===== src/rtl/imem_prefetch_queue_if.sv =====
// Handshake bundle for imem_prefetch_queue: IF-side valid/ready, redirect, and instruction-memory req/ack.
// master = the prefetch queue, slave = the pipeline/memory environment around it.
interface imem_prefetch_queue_if;
  logic        fetch_ready;
  logic        fetch_valid;
  logic [31:0] fetch_instr;
  logic [31:0] fetch_pc;
  logic        redirect;
  logic [31:0] redirect_pc;
  logic        mem_req;
  logic [31:0] mem_addr;
  logic        mem_ack;
  logic [31:0] mem_rdata;

  modport master (
    input  fetch_ready, redirect, redirect_pc, mem_ack, mem_rdata,
    output fetch_valid, fetch_instr, fetch_pc, mem_req, mem_addr
  );

  modport slave (
    output fetch_ready, redirect, redirect_pc, mem_ack, mem_rdata,
    input  fetch_valid, fetch_instr, fetch_pc, mem_req, mem_addr
  );
endinterface


===== src/rtl/imem_prefetch_queue.sv =====
// Sequential instruction prefetcher with a {pc, instr} FIFO feeding the IF stage; redirects flush and restart.
// Optional fetch/discard counters are enabled by defining IMEM_PREFETCH_STATS_EN.
module imem_prefetch_queue #(
  parameter int unsigned DEPTH    = 4,
  parameter logic [31:0] RESET_PC = 32'h0000_0000
) (
  input  logic                   clock,
  input  logic                   reset,
  imem_prefetch_queue_if.master  bus
`ifdef IMEM_PREFETCH_STATS_EN
  ,
  output logic [31:0]            stat_fetched,
  output logic [31:0]            stat_discarded
`endif
);

  localparam int unsigned PTR_W = $clog2(DEPTH);
  localparam int unsigned CNT_W = PTR_W + 1;

  typedef enum logic [1:0] {
    IDLE,
    REQ,
    DRAIN
  } state_t;

  state_t            state;
  logic              mem_req_q;
  logic [31:0]       mem_addr_q;
  logic [31:0]       next_pc;
  logic [PTR_W-1:0]  rd_ptr;
  logic [PTR_W-1:0]  wr_ptr;
  logic [CNT_W-1:0]  count;
  logic [31:0]       pc_q    [DEPTH];
  logic [31:0]       instr_q [DEPTH];

  logic              ack_seen;
  logic              do_push;
  logic              do_pop;
  logic              do_discard;
  logic              has_room;
  logic              not_empty;
  logic [31:0]       redirect_target;

  always_comb begin
    ack_seen        = mem_req_q && bus.mem_ack;
    not_empty       = (count != '0);
    has_room        = (count < CNT_W'(DEPTH));
    do_push         = (state == REQ) && ack_seen && !bus.redirect;
    do_pop          = not_empty && bus.fetch_ready && !bus.redirect;
    // A response is thrown away when a redirect lands with it, or when it belongs to a drained request.
    do_discard      = ack_seen && (bus.redirect || (state == DRAIN));
    redirect_target = bus.redirect_pc & ~32'h0000_0003;
  end

  always_ff @(posedge clock or negedge reset) begin
    if (!reset) begin
      state      <= IDLE;
      mem_req_q  <= 1'b0;
      mem_addr_q <= RESET_PC;
      next_pc    <= RESET_PC;
    end else begin
      if (bus.redirect) begin
        next_pc <= redirect_target;
      end else if (do_push) begin
        next_pc <= next_pc + 32'd4;
      end

      unique case (state)
        IDLE: begin
          if (!bus.redirect && has_room) begin
            state      <= REQ;
            mem_req_q  <= 1'b1;
            mem_addr_q <= next_pc;
          end
        end
        REQ: begin
          if (bus.mem_ack) begin
            state     <= IDLE;
            mem_req_q <= 1'b0;
          end else if (bus.redirect) begin
            state <= DRAIN;
          end
        end
        DRAIN: begin
          if (bus.mem_ack) begin
            state     <= IDLE;
            mem_req_q <= 1'b0;
          end
        end
        default: begin
          state     <= IDLE;
          mem_req_q <= 1'b0;
        end
      endcase
    end
  end

  always_ff @(posedge clock or negedge reset) begin
    if (!reset) begin
      rd_ptr <= '0;
      wr_ptr <= '0;
      count  <= '0;
    end else if (bus.redirect) begin
      rd_ptr <= '0;
      wr_ptr <= '0;
      count  <= '0;
    end else begin
      if (do_push) begin
        wr_ptr <= wr_ptr + 1'b1;
      end
      if (do_pop) begin
        rd_ptr <= rd_ptr + 1'b1;
      end
      unique case ({do_push, do_pop})
        2'b10:   count <= count + 1'b1;
        2'b01:   count <= count - 1'b1;
        default: count <= count;
      endcase
    end
  end

  // Storage carries no reset; validity is tracked entirely by count.
  always_ff @(posedge clock) begin
    if (do_push) begin
      pc_q[wr_ptr]    <= mem_addr_q;
      instr_q[wr_ptr] <= bus.mem_rdata;
    end
  end

  assign bus.mem_req     = mem_req_q;
  assign bus.mem_addr    = mem_addr_q;
  assign bus.fetch_valid = not_empty;
  assign bus.fetch_pc    = not_empty ? pc_q[rd_ptr]    : '0;
  assign bus.fetch_instr = not_empty ? instr_q[rd_ptr] : '0;

`ifdef IMEM_PREFETCH_STATS_EN
  always_ff @(posedge clock or negedge reset) begin
    if (!reset) begin
      stat_fetched   <= '0;
      stat_discarded <= '0;
    end else begin
      if (do_push && (stat_fetched != '1)) begin
        stat_fetched <= stat_fetched + 32'd1;
      end
      if (do_discard && (stat_discarded != '1)) begin
        stat_discarded <= stat_discarded + 32'd1;
      end
    end
  end
`else
  logic unused_discard;
  assign unused_discard = do_discard;
`endif

endmodule

===== src/flat_wrapper.sv =====
// flat-port wrapper written by rule: the top's interface ports become plain ports
module imem_prefetch_queue_flat 
#(
  parameter int unsigned DEPTH    = 4,
  parameter logic [31:0] RESET_PC = 32'h0000_0000
)
  (clock, reset, bus_fetch_ready, bus_redirect, bus_redirect_pc, bus_mem_ack, bus_mem_rdata, bus_fetch_valid, bus_fetch_instr, bus_fetch_pc, bus_mem_req, bus_mem_addr);
  imem_prefetch_queue_if bus_i ();
  input  logic clock;
  input  logic reset;
  input wire logic [$bits(bus_i.fetch_ready)-1:0] bus_fetch_ready;
  input wire logic [$bits(bus_i.redirect)-1:0] bus_redirect;
  input wire logic [$bits(bus_i.redirect_pc)-1:0] bus_redirect_pc;
  input wire logic [$bits(bus_i.mem_ack)-1:0] bus_mem_ack;
  input wire logic [$bits(bus_i.mem_rdata)-1:0] bus_mem_rdata;
  output wire logic [$bits(bus_i.fetch_valid)-1:0] bus_fetch_valid;
  output wire logic [$bits(bus_i.fetch_instr)-1:0] bus_fetch_instr;
  output wire logic [$bits(bus_i.fetch_pc)-1:0] bus_fetch_pc;
  output wire logic [$bits(bus_i.mem_req)-1:0] bus_mem_req;
  output wire logic [$bits(bus_i.mem_addr)-1:0] bus_mem_addr;
  assign bus_i.fetch_ready = bus_fetch_ready;
  assign bus_i.redirect = bus_redirect;
  assign bus_i.redirect_pc = bus_redirect_pc;
  assign bus_i.mem_ack = bus_mem_ack;
  assign bus_i.mem_rdata = bus_mem_rdata;
  assign bus_fetch_valid = bus_i.fetch_valid;
  assign bus_fetch_instr = bus_i.fetch_instr;
  assign bus_fetch_pc = bus_i.fetch_pc;
  assign bus_mem_req = bus_i.mem_req;
  assign bus_mem_addr = bus_i.mem_addr;
  imem_prefetch_queue #(.DEPTH(DEPTH), .RESET_PC(RESET_PC)) u_core (.clock(clock), .reset(reset), .bus(bus_i));
endmodule

===== config.mk =====
export PLATFORM = ihp-sg13g2
export DESIGN_NAME = imem_prefetch_queue_flat
export DESIGN_NICKNAME = d
export VERILOG_FILES = /design/src/rtl/imem_prefetch_queue_if.sv /design/src/rtl/imem_prefetch_queue.sv /design/src/flat_wrapper.sv
export SDC_FILE = /design/constraint.sdc
export NUM_CORES = 1
export LEC_CHECK = 0
export BUFFER_PORTS_ARGS = -buffer_cell sg13g2_buf_2
export CORE_ASPECT_RATIO = 2
export CORE_MARGIN = 20
export CORE_UTILIZATION = 38
export CTS_CLUSTER_DIAMETER = 30
export DETAILED_ROUTE_END_ITERATION = 8
export GPL_ROUTABILITY_DRIVEN = 0
export HOLD_SLACK_MARGIN = 0.12
export SLEW_MARGIN = 20
export SYNTH_ARGS = -nofsm -noshare
export SYNTH_HDL_FRONTEND = slang
export SYNTH_SLANG_ARGS = --single-unit

===== constraint.sdc =====
create_clock -name clock -period 1.2 [get_ports clock]
set_input_delay 0.06 -clock clock [delete_from_list [all_inputs] [get_ports clock]]
set_output_delay 0.06 -clock clock [all_outputs]
set_load 0.005 [all_outputs]

==> results.ini, run 1 <==
[sta]
setup_slack_ps = -101
fin_crit_ps = 1300
finClkSkew_ps = 16.3
tightestPinTransition_ps = 248
fmax_ghz = 0.769
drv_fanout = 1
hold_viol = 0
post-route-period-util_pct = 108
finalMaxSlewViolations = 0
setup_viol = 71
max-slew-margin-rel_pct = 90.1
rsz0062_at_grt = true

[logic_synthesis]
synth_top_area_share_pct = 58.7
synth_compound_area_share_pct = 2.12
ys_types = 36
synth_xor_area_share_pct = 0.328
synth_area_sq_um = 26500
synth-simple-area-share_pct = 7.49
synth_area_leaders = dfrbpq_1 59%, mux2_1 19%, mux4_1 8.9%, and2_1 2.3%, buf_1 1.2%
synthMuxAreaShare_pct = 28.1
yosys_warnings = 1
seq_area_frac_synth_pct = 58.7
synth_top_cell_by_area = dfrbpq_1
synth-seq-cells = 318
syn_avg_cell_area_sq_um = 25.3
synth_ff_type = dfrbpq_1
netlist_instances = 1048
synth_comb_area_leader = multiplexers

[setup_path]
worst-path-buf-inv = 4
crit_chain = nand4_1 > buf_4 > buf_8 > nor4_2 > buf_2 > nand2_2 > buf_1 > a22oi_1 > o21ai_1
r2r_cells = 9
crit_slowest_cell = nor4_2
required_ps = 1380
r2r_start = u_core.next_pc[14]$_DFFE_PN0P_
cp_max_fo = 5
cp-start-kind = flip-flop
worstPathArrival_ps = 1480
cp-end-kind = flip-flop
r2r_end = u_core.next_pc[25]$_DFFE_PN0P_
crit_type = reg -> reg
cpPeakStageDelay_ps = 190
r2r_slack_ps = -100
path_delay_family = buffers and inverters

[power]
power_leakage_nw = 2290
power_frac_clock_pct = 41.8
vdd_drop_max_mv = 40.4
seq_power_share_pct = 48.3
intPower_mw = 30.0
power_density_nw_per_um2 = 942
p_sw_share_pct = 17.0
p_sw_mw = 6.12
p_comb_share_pct = 9.9

[routing]
wl_microns = 53100
viasPerCell = 5.58
top_layer_used = Metal5
drt-metal2-wl_microns = 31300
vias = 9920
dr.pass1.iters = 4
ant_nets = 0
first_iter_violations = 385
drcViolationCount = 0
wl_metal3_microns = 20900
wl_per_cell_microns = 29.8
wl_metal4_microns = 840

[run_status]
status = finished with violations
failed_checks = fanout limit, setup timing

[floorplan]
fp.dieH_microns = 414
die_area_sq_um = 93800
die_w_microns = 227
ios = 167
core_area_sq_um = 69000
taps = 0
core.rowCount = 98
start_util_pct = 38.4

[min_path]
min_to = u_core.rd_ptr[1]$_DFFE_PN0P_
hold_start = bus_redirect
min_path_cells = 4
hold_path.class = in -> reg

[global_routing]
grt_pass1_vias = 10800
antenna_found_initial = 0
grt_pass1_wl_microns = 79400
overflow = 0
grt_util_all_layers_pct = 7.41
grt_max_degree = 17

[cells_and_area]
syn_to_final_growth_pct = 44.6
nets = 1811
final_util_pct = 55.6
antenna_cells = 0
drive_gt1_share_pct = 24.2
mostFrequentLayoutCell = dfrbpq_1
instances_no_fill = 1779
layout_common_cells = 311 x dfrbpq_1, 278 x mux2_1, 248 x tiehi

[clocking]
cts.sinks = 318
cts_max_level = 4
clkTransAtPathRegs_ps = 20
insertion_delay_ps = 320
clk_path_buf_depth = 3
clock-root-buffer = buf_16
cts_made_buffers = 78
tritoncts = done

[flow_run]
drv_cap = 0

[placed_design]
place_worst_setup_slack_ps = -245
dp.cells = 1555
port_buffers = 160
hpwl_microns = 39900

[logic make-up after synthesis]
logic type / Yosys count
AO/OA/AOI/OAI: 57
XOR/XNOR: 6
buffers and inverters: 102
flip-flops: 318
multiplexers: 342
other: 2
AND/OR/NAND/NOR: 221
[Yosys cell counts, types with 3 or more instances]
library cell and number:
dfrbpq_1 318, mux2_1 278, and2_1 66, mux4_1 62, buf_1 44, nand2_1 39
buf_2 33, nor2_1 31, o21ai_1 28, nand3_1 19, inv_1 16, a22oi_1 15
nand4_1 13, nand2b_1 12, nor2b_1 12, a21oi_1 10, buf_4 8, nor3_1 6
or3_1 5, nand3b_1 4, nor4_1 3, xnor2_1 3, xor2_1 3
[through the flow]
step                      TNS (ps)  total power, mW  area (sq um)  hold WS (ps)
after detailed placement    -16110             20.8         31600           231
after floorplan                  0             19.5         28300           157
after global routing        -14180             37.1         38300           200
after CTS                    -6420             36.3         37600           160
after global placement      -11210             20.8         31600           228
final                        -1980             36.1         38300           212
[power by group through the flow]
stage | registers [mW] | clock network (mW) | logic, mW
floorplan | 17.2 | 0 | 2.27
global route | 17.6 | 15.7 | 3.87
CTS | 17.5 | 15.3 | 3.55
global placement | 17.5 | 0 | 3.25
finish | 17.4 | 15.1 | 3.58
detailed placement | 17.6 | 0 | 3.29
[worst register-to-register path: stages (launching register included)]
cell	delay (ps)
dfrbpq_2	180
nand4_1	120
buf_4	120
buf_8	70
nor4_2	190
buf_2	160
nand2_2	110
buf_1	100
a22oi_1	70
o21ai_1	50
[how the worst max path moves through the flow]
stage                                    from                              to  cells after the start
2_1_floorplan     u_core.state[1]$_DFFE_PN0P_    u_core.pc_q[2][10]$_DFFE_PP_                      9
3_3_place_gp   u_core.next_pc[11]$_DFFE_PN0P_  u_core.next_pc[28]$_DFFE_PN0P_                      8
3_5_place_dp   u_core.next_pc[11]$_DFFE_PN0P_  u_core.next_pc[28]$_DFFE_PN0P_                      8
4_1_cts          u_core.rd_ptr[0]$_DFFE_PN0P_             bus_fetch_instr[29]                      5
5_1_grt          u_core.rd_ptr[0]$_DFFE_PN0P_             bus_fetch_instr[29]                      5
6_report       u_core.next_pc[14]$_DFFE_PN0P_  u_core.next_pc[25]$_DFFE_PN0P_                      9
[routing by layer]
metal / vias to the layer above / track usage (%)
Metal1: 5293 / -
Metal2: 4488 / 19.9
Metal3: 136 / 10.6
Metal4: 3 / 0.157
Metal5: - / 0
[what timing repair did]
item	CTS	global route
resized for setup	54	64
endpoints found under the hold margin	171	0
endpoints found under the setup margin	299	288
setup buffers	22	23
hold buffers	66	0
pin swaps	40	21
[state kept, by name (all words and copies together), names as in the netlist]
signal,flops
u_core.next_pc,30
u_core.instr_q,128
u_core.rd_ptr,2
u_core.state,2
u_core.wr_ptr,2
u_core.bus.mem_req,1
u_core.bus.mem_addr,30
u_core.count,3
u_core.pc_q,120
[final cells by class]
type / count / area (sq um)
Clock buffer: 94 / 4090
Clock inverter: 23 / 169
Fill cell: 3435 / 30600
Inverter: 16 / 87.1
Multi-Input combinational cell: 626 / 10200
Sequential cell: 318 / 15600
Tie cell: 252 / 1830
Timing Repair Buffer: 450 / 6410
Power figures use the tool's default switching activity.
==> inputs of run 2 (changes only) <==
--- a/config.mk
+++ b/config.mk
@@ -6,6 +6,8 @@
 export NUM_CORES = 1
 export LEC_CHECK = 0
 export BUFFER_PORTS_ARGS = -buffer_cell sg13g2_buf_2
+export CELL_PAD_IN_SITES_DETAIL_PLACEMENT = 0
+export CELL_PAD_IN_SITES_GLOBAL_PLACEMENT = 1
 export CORE_ASPECT_RATIO = 2
 export CORE_MARGIN = 20
 export CORE_UTILIZATION = 38
@@ -13,6 +15,7 @@
 export DETAILED_ROUTE_END_ITERATION = 8
 export GPL_ROUTABILITY_DRIVEN = 0
 export HOLD_SLACK_MARGIN = 0.12
+export PLACE_DENSITY_LB_ADDON = 0.1
 export SLEW_MARGIN = 20
 export SYNTH_ARGS = -nofsm -noshare
 export SYNTH_HDL_FRONTEND = slang
==> run 2 against run 1 <==
- the flow still finishes with violations (fanout limit, setup timing)
- clock power up 17%
- global-route usage rose by 0.36 points
- combinational power up 1%
- die area unchanged
- clock skew down 6.8 ps
- fmax increased by 5.5%
- worst setup slack improved by 68 ps
- largest cell class unchanged
- highest routed layer is now Metal4
==> results.ini, run 2 (synthesis gave the netlist of run 1 again) <==
[clocking]
cts.sinks = 318
insertion_delay_ps = 320
clk_path_buf_depth = 3
clkTransAtPathRegs_ps = 20
cts_made_buffers = 84
clock-root-buffer = buf_16
tritoncts = done
cts_max_level = 4

[setup_path]
worstPathArrival_ps = 1430
r2r_cells = 8
r2r_end = u_core.next_pc[27]$_DFFE_PN0P_
crit_chain = buf_2 > dlygate4sd3_1 > nor2_2 > nand4_1 > buf_4 > nor2_2 > and2_2 > buf_8 > buf_16 > buf_16 > mux2_1
cp-end-kind = flip-flop
cp_max_fo = 7
crit_type = in -> reg
required_ps = 1400
cp-start-kind = input pin
crit_slowest_cell = dlygate4sd3_1
r2r_slack_ps = 0
r2r_start = u_core.next_pc[7]$_DFFE_PN0P_
cpPeakStageDelay_ps = 390

[floorplan]
ios = 167
die_w_microns = 227
start_util_pct = 38.4
taps = 0
core_area_sq_um = 69000
fp.dieH_microns = 414
core.rowCount = 98
die_area_sq_um = 93800

[power]
power_density_nw_per_um2 = 981
totalPowerFinal_mw = 38.7
vdd_drop_max_mv = 11.9
power_leakage_nw = 2230

[sta]
tightestPinTransition_ps = 234
setup_viol = 73
fmax_ghz = 0.811
finalMaxSlewViolations = 0
rsz0062_at_grt = true
drv_fanout = 1
fin_crit_ps = 1230
max-slew-margin-rel_pct = 90.7
setup_slack_ps = -32.8
post-route-period-util_pct = 103
finClkSkew_ps = 9.52
hold_viol = 0

[min_path]
hold_path.class = in -> reg
min_to = u_core.state[1]$_DFFE_PN0P_
min_path_cells = 3
hold_start = bus_mem_ack

[routing]
drcViolationCount = 0
first_iter_violations = 300
dr.pass1.iters = 4
wl_metal4_microns = 235
wl_microns = 54700
ant_nets = 0
wl_metal3_microns = 23100
wl_per_cell_microns = 30.4
drt-metal2-wl_microns = 31400
viasPerCell = 5.39
vias = 9690

[global_routing]
grt_pass1_wl_microns = 82400
antenna_found_initial = 0
grt_pass1_vias = 11000
overflow = 0
grt_util_all_layers_pct = 7.77
grt_max_degree = 17

[cells_and_area]
final_util_pct = 57.2
largest_reg_flops = 128
layout_common_cells = 312 x dfrbpq_1, 278 x mux2_1, 248 x tiehi
multi_input_area_sq_um = 10200
regMostFlops = u_core.instr_q
regArea_sq_um = 15600
final.fill_count = 3487
syn_to_final_growth_pct = 48.7
top_regs = u_core.instr_q: 128 flops, u_core.pc_q: 120 flops
antenna_cells = 0
mostFrequentLayoutCell = dfrbpq_1
nets = 1812
drive_gt1_share_pct = 25.1

[run_status]
failed_checks = fanout limit, setup timing
status = finished with violations

[placed_design]
hpwl_microns = 41000
port_buffers = 160

[flow_run]
drv_cap = 0

[run 2: worst max path at each step]
stage	cells past startpoint	from	to	slack, ps
floorplan	9	u_core.state[1]$_DFFE_PN0P_	u_core.pc_q[2][10]$_DFFE_PP_	10
global placement	7	u_core.state[1]$_DFFE_PN0P_	u_core.instr_q[3][10]$_DFFE_PP_	-60
detailed placement	7	u_core.state[1]$_DFFE_PN0P_	u_core.instr_q[3][10]$_DFFE_PP_	-80
CTS	5	u_core.rd_ptr[0]$_DFFE_PN0P_	bus_fetch_pc[18]	-100
global route	5	u_core.rd_ptr[0]$_DFFE_PN0P_	bus_fetch_instr[6]	-130
finish	11	bus_redirect	u_core.pc_q[2][22]$_DFFE_PP_	-30
[run 2: critical path: cells and delay by family]
| kind | cells | cell delay (ps) |
|---|---|---|
| buf+inv | 6 | 810 |
| mux | 1 | 150 |
| simple gates | 4 | 400 |
[run 2: per-stage QoR]
stage	instances	hold WS (ps)	cell area (sq um)	setup WS (ps)	setup TNS [ps]
after floorplan	1298	157	28300	10.3	0
after global placement	1552	245	31300	-64.9	-5240
after detailed placement	1552	243	31300	-82.4	-9150
after CTS	1767	239	38100	-104	-3730
after global routing	1797	253	39400	-134	-15970
final	1797	279	39400	-32.8	-554
[run 2: final cells by class]
type	count	share of cell area (%)
inverter	16	0.221
clock inverter	31	0.566
tie	252	4.64
sequential	318	39.5
multi-input combinational	626	25.8
timing repair buffer	445	17.0
clock buffer	109	12.3
[run 2: what timing repair did]
item	in CTS	in global routing
pin swaps	33	48
endpoints found under the setup margin	306	293
endpoints found under the hold margin	174	0
gates resized for setup	76	97
gates cloned	0	0
setup buffers	8	30
hold buffers	67	0
[run 2: per-layer routing]
layer	vias to the layer above	GRT usage (%)	share of wire (%)
Metal5	-	0	0
Metal4	0	0.0139	0.43
Metal3	49	11.9	42
Metal2	4319	20.0	57
Metal1	5322	-	-
[run 2: power breakdown]
part	switching, mW	internal [mW]
sequential	0.804	16.6
combinational	1.18	2.43
clock	4.67	13.0
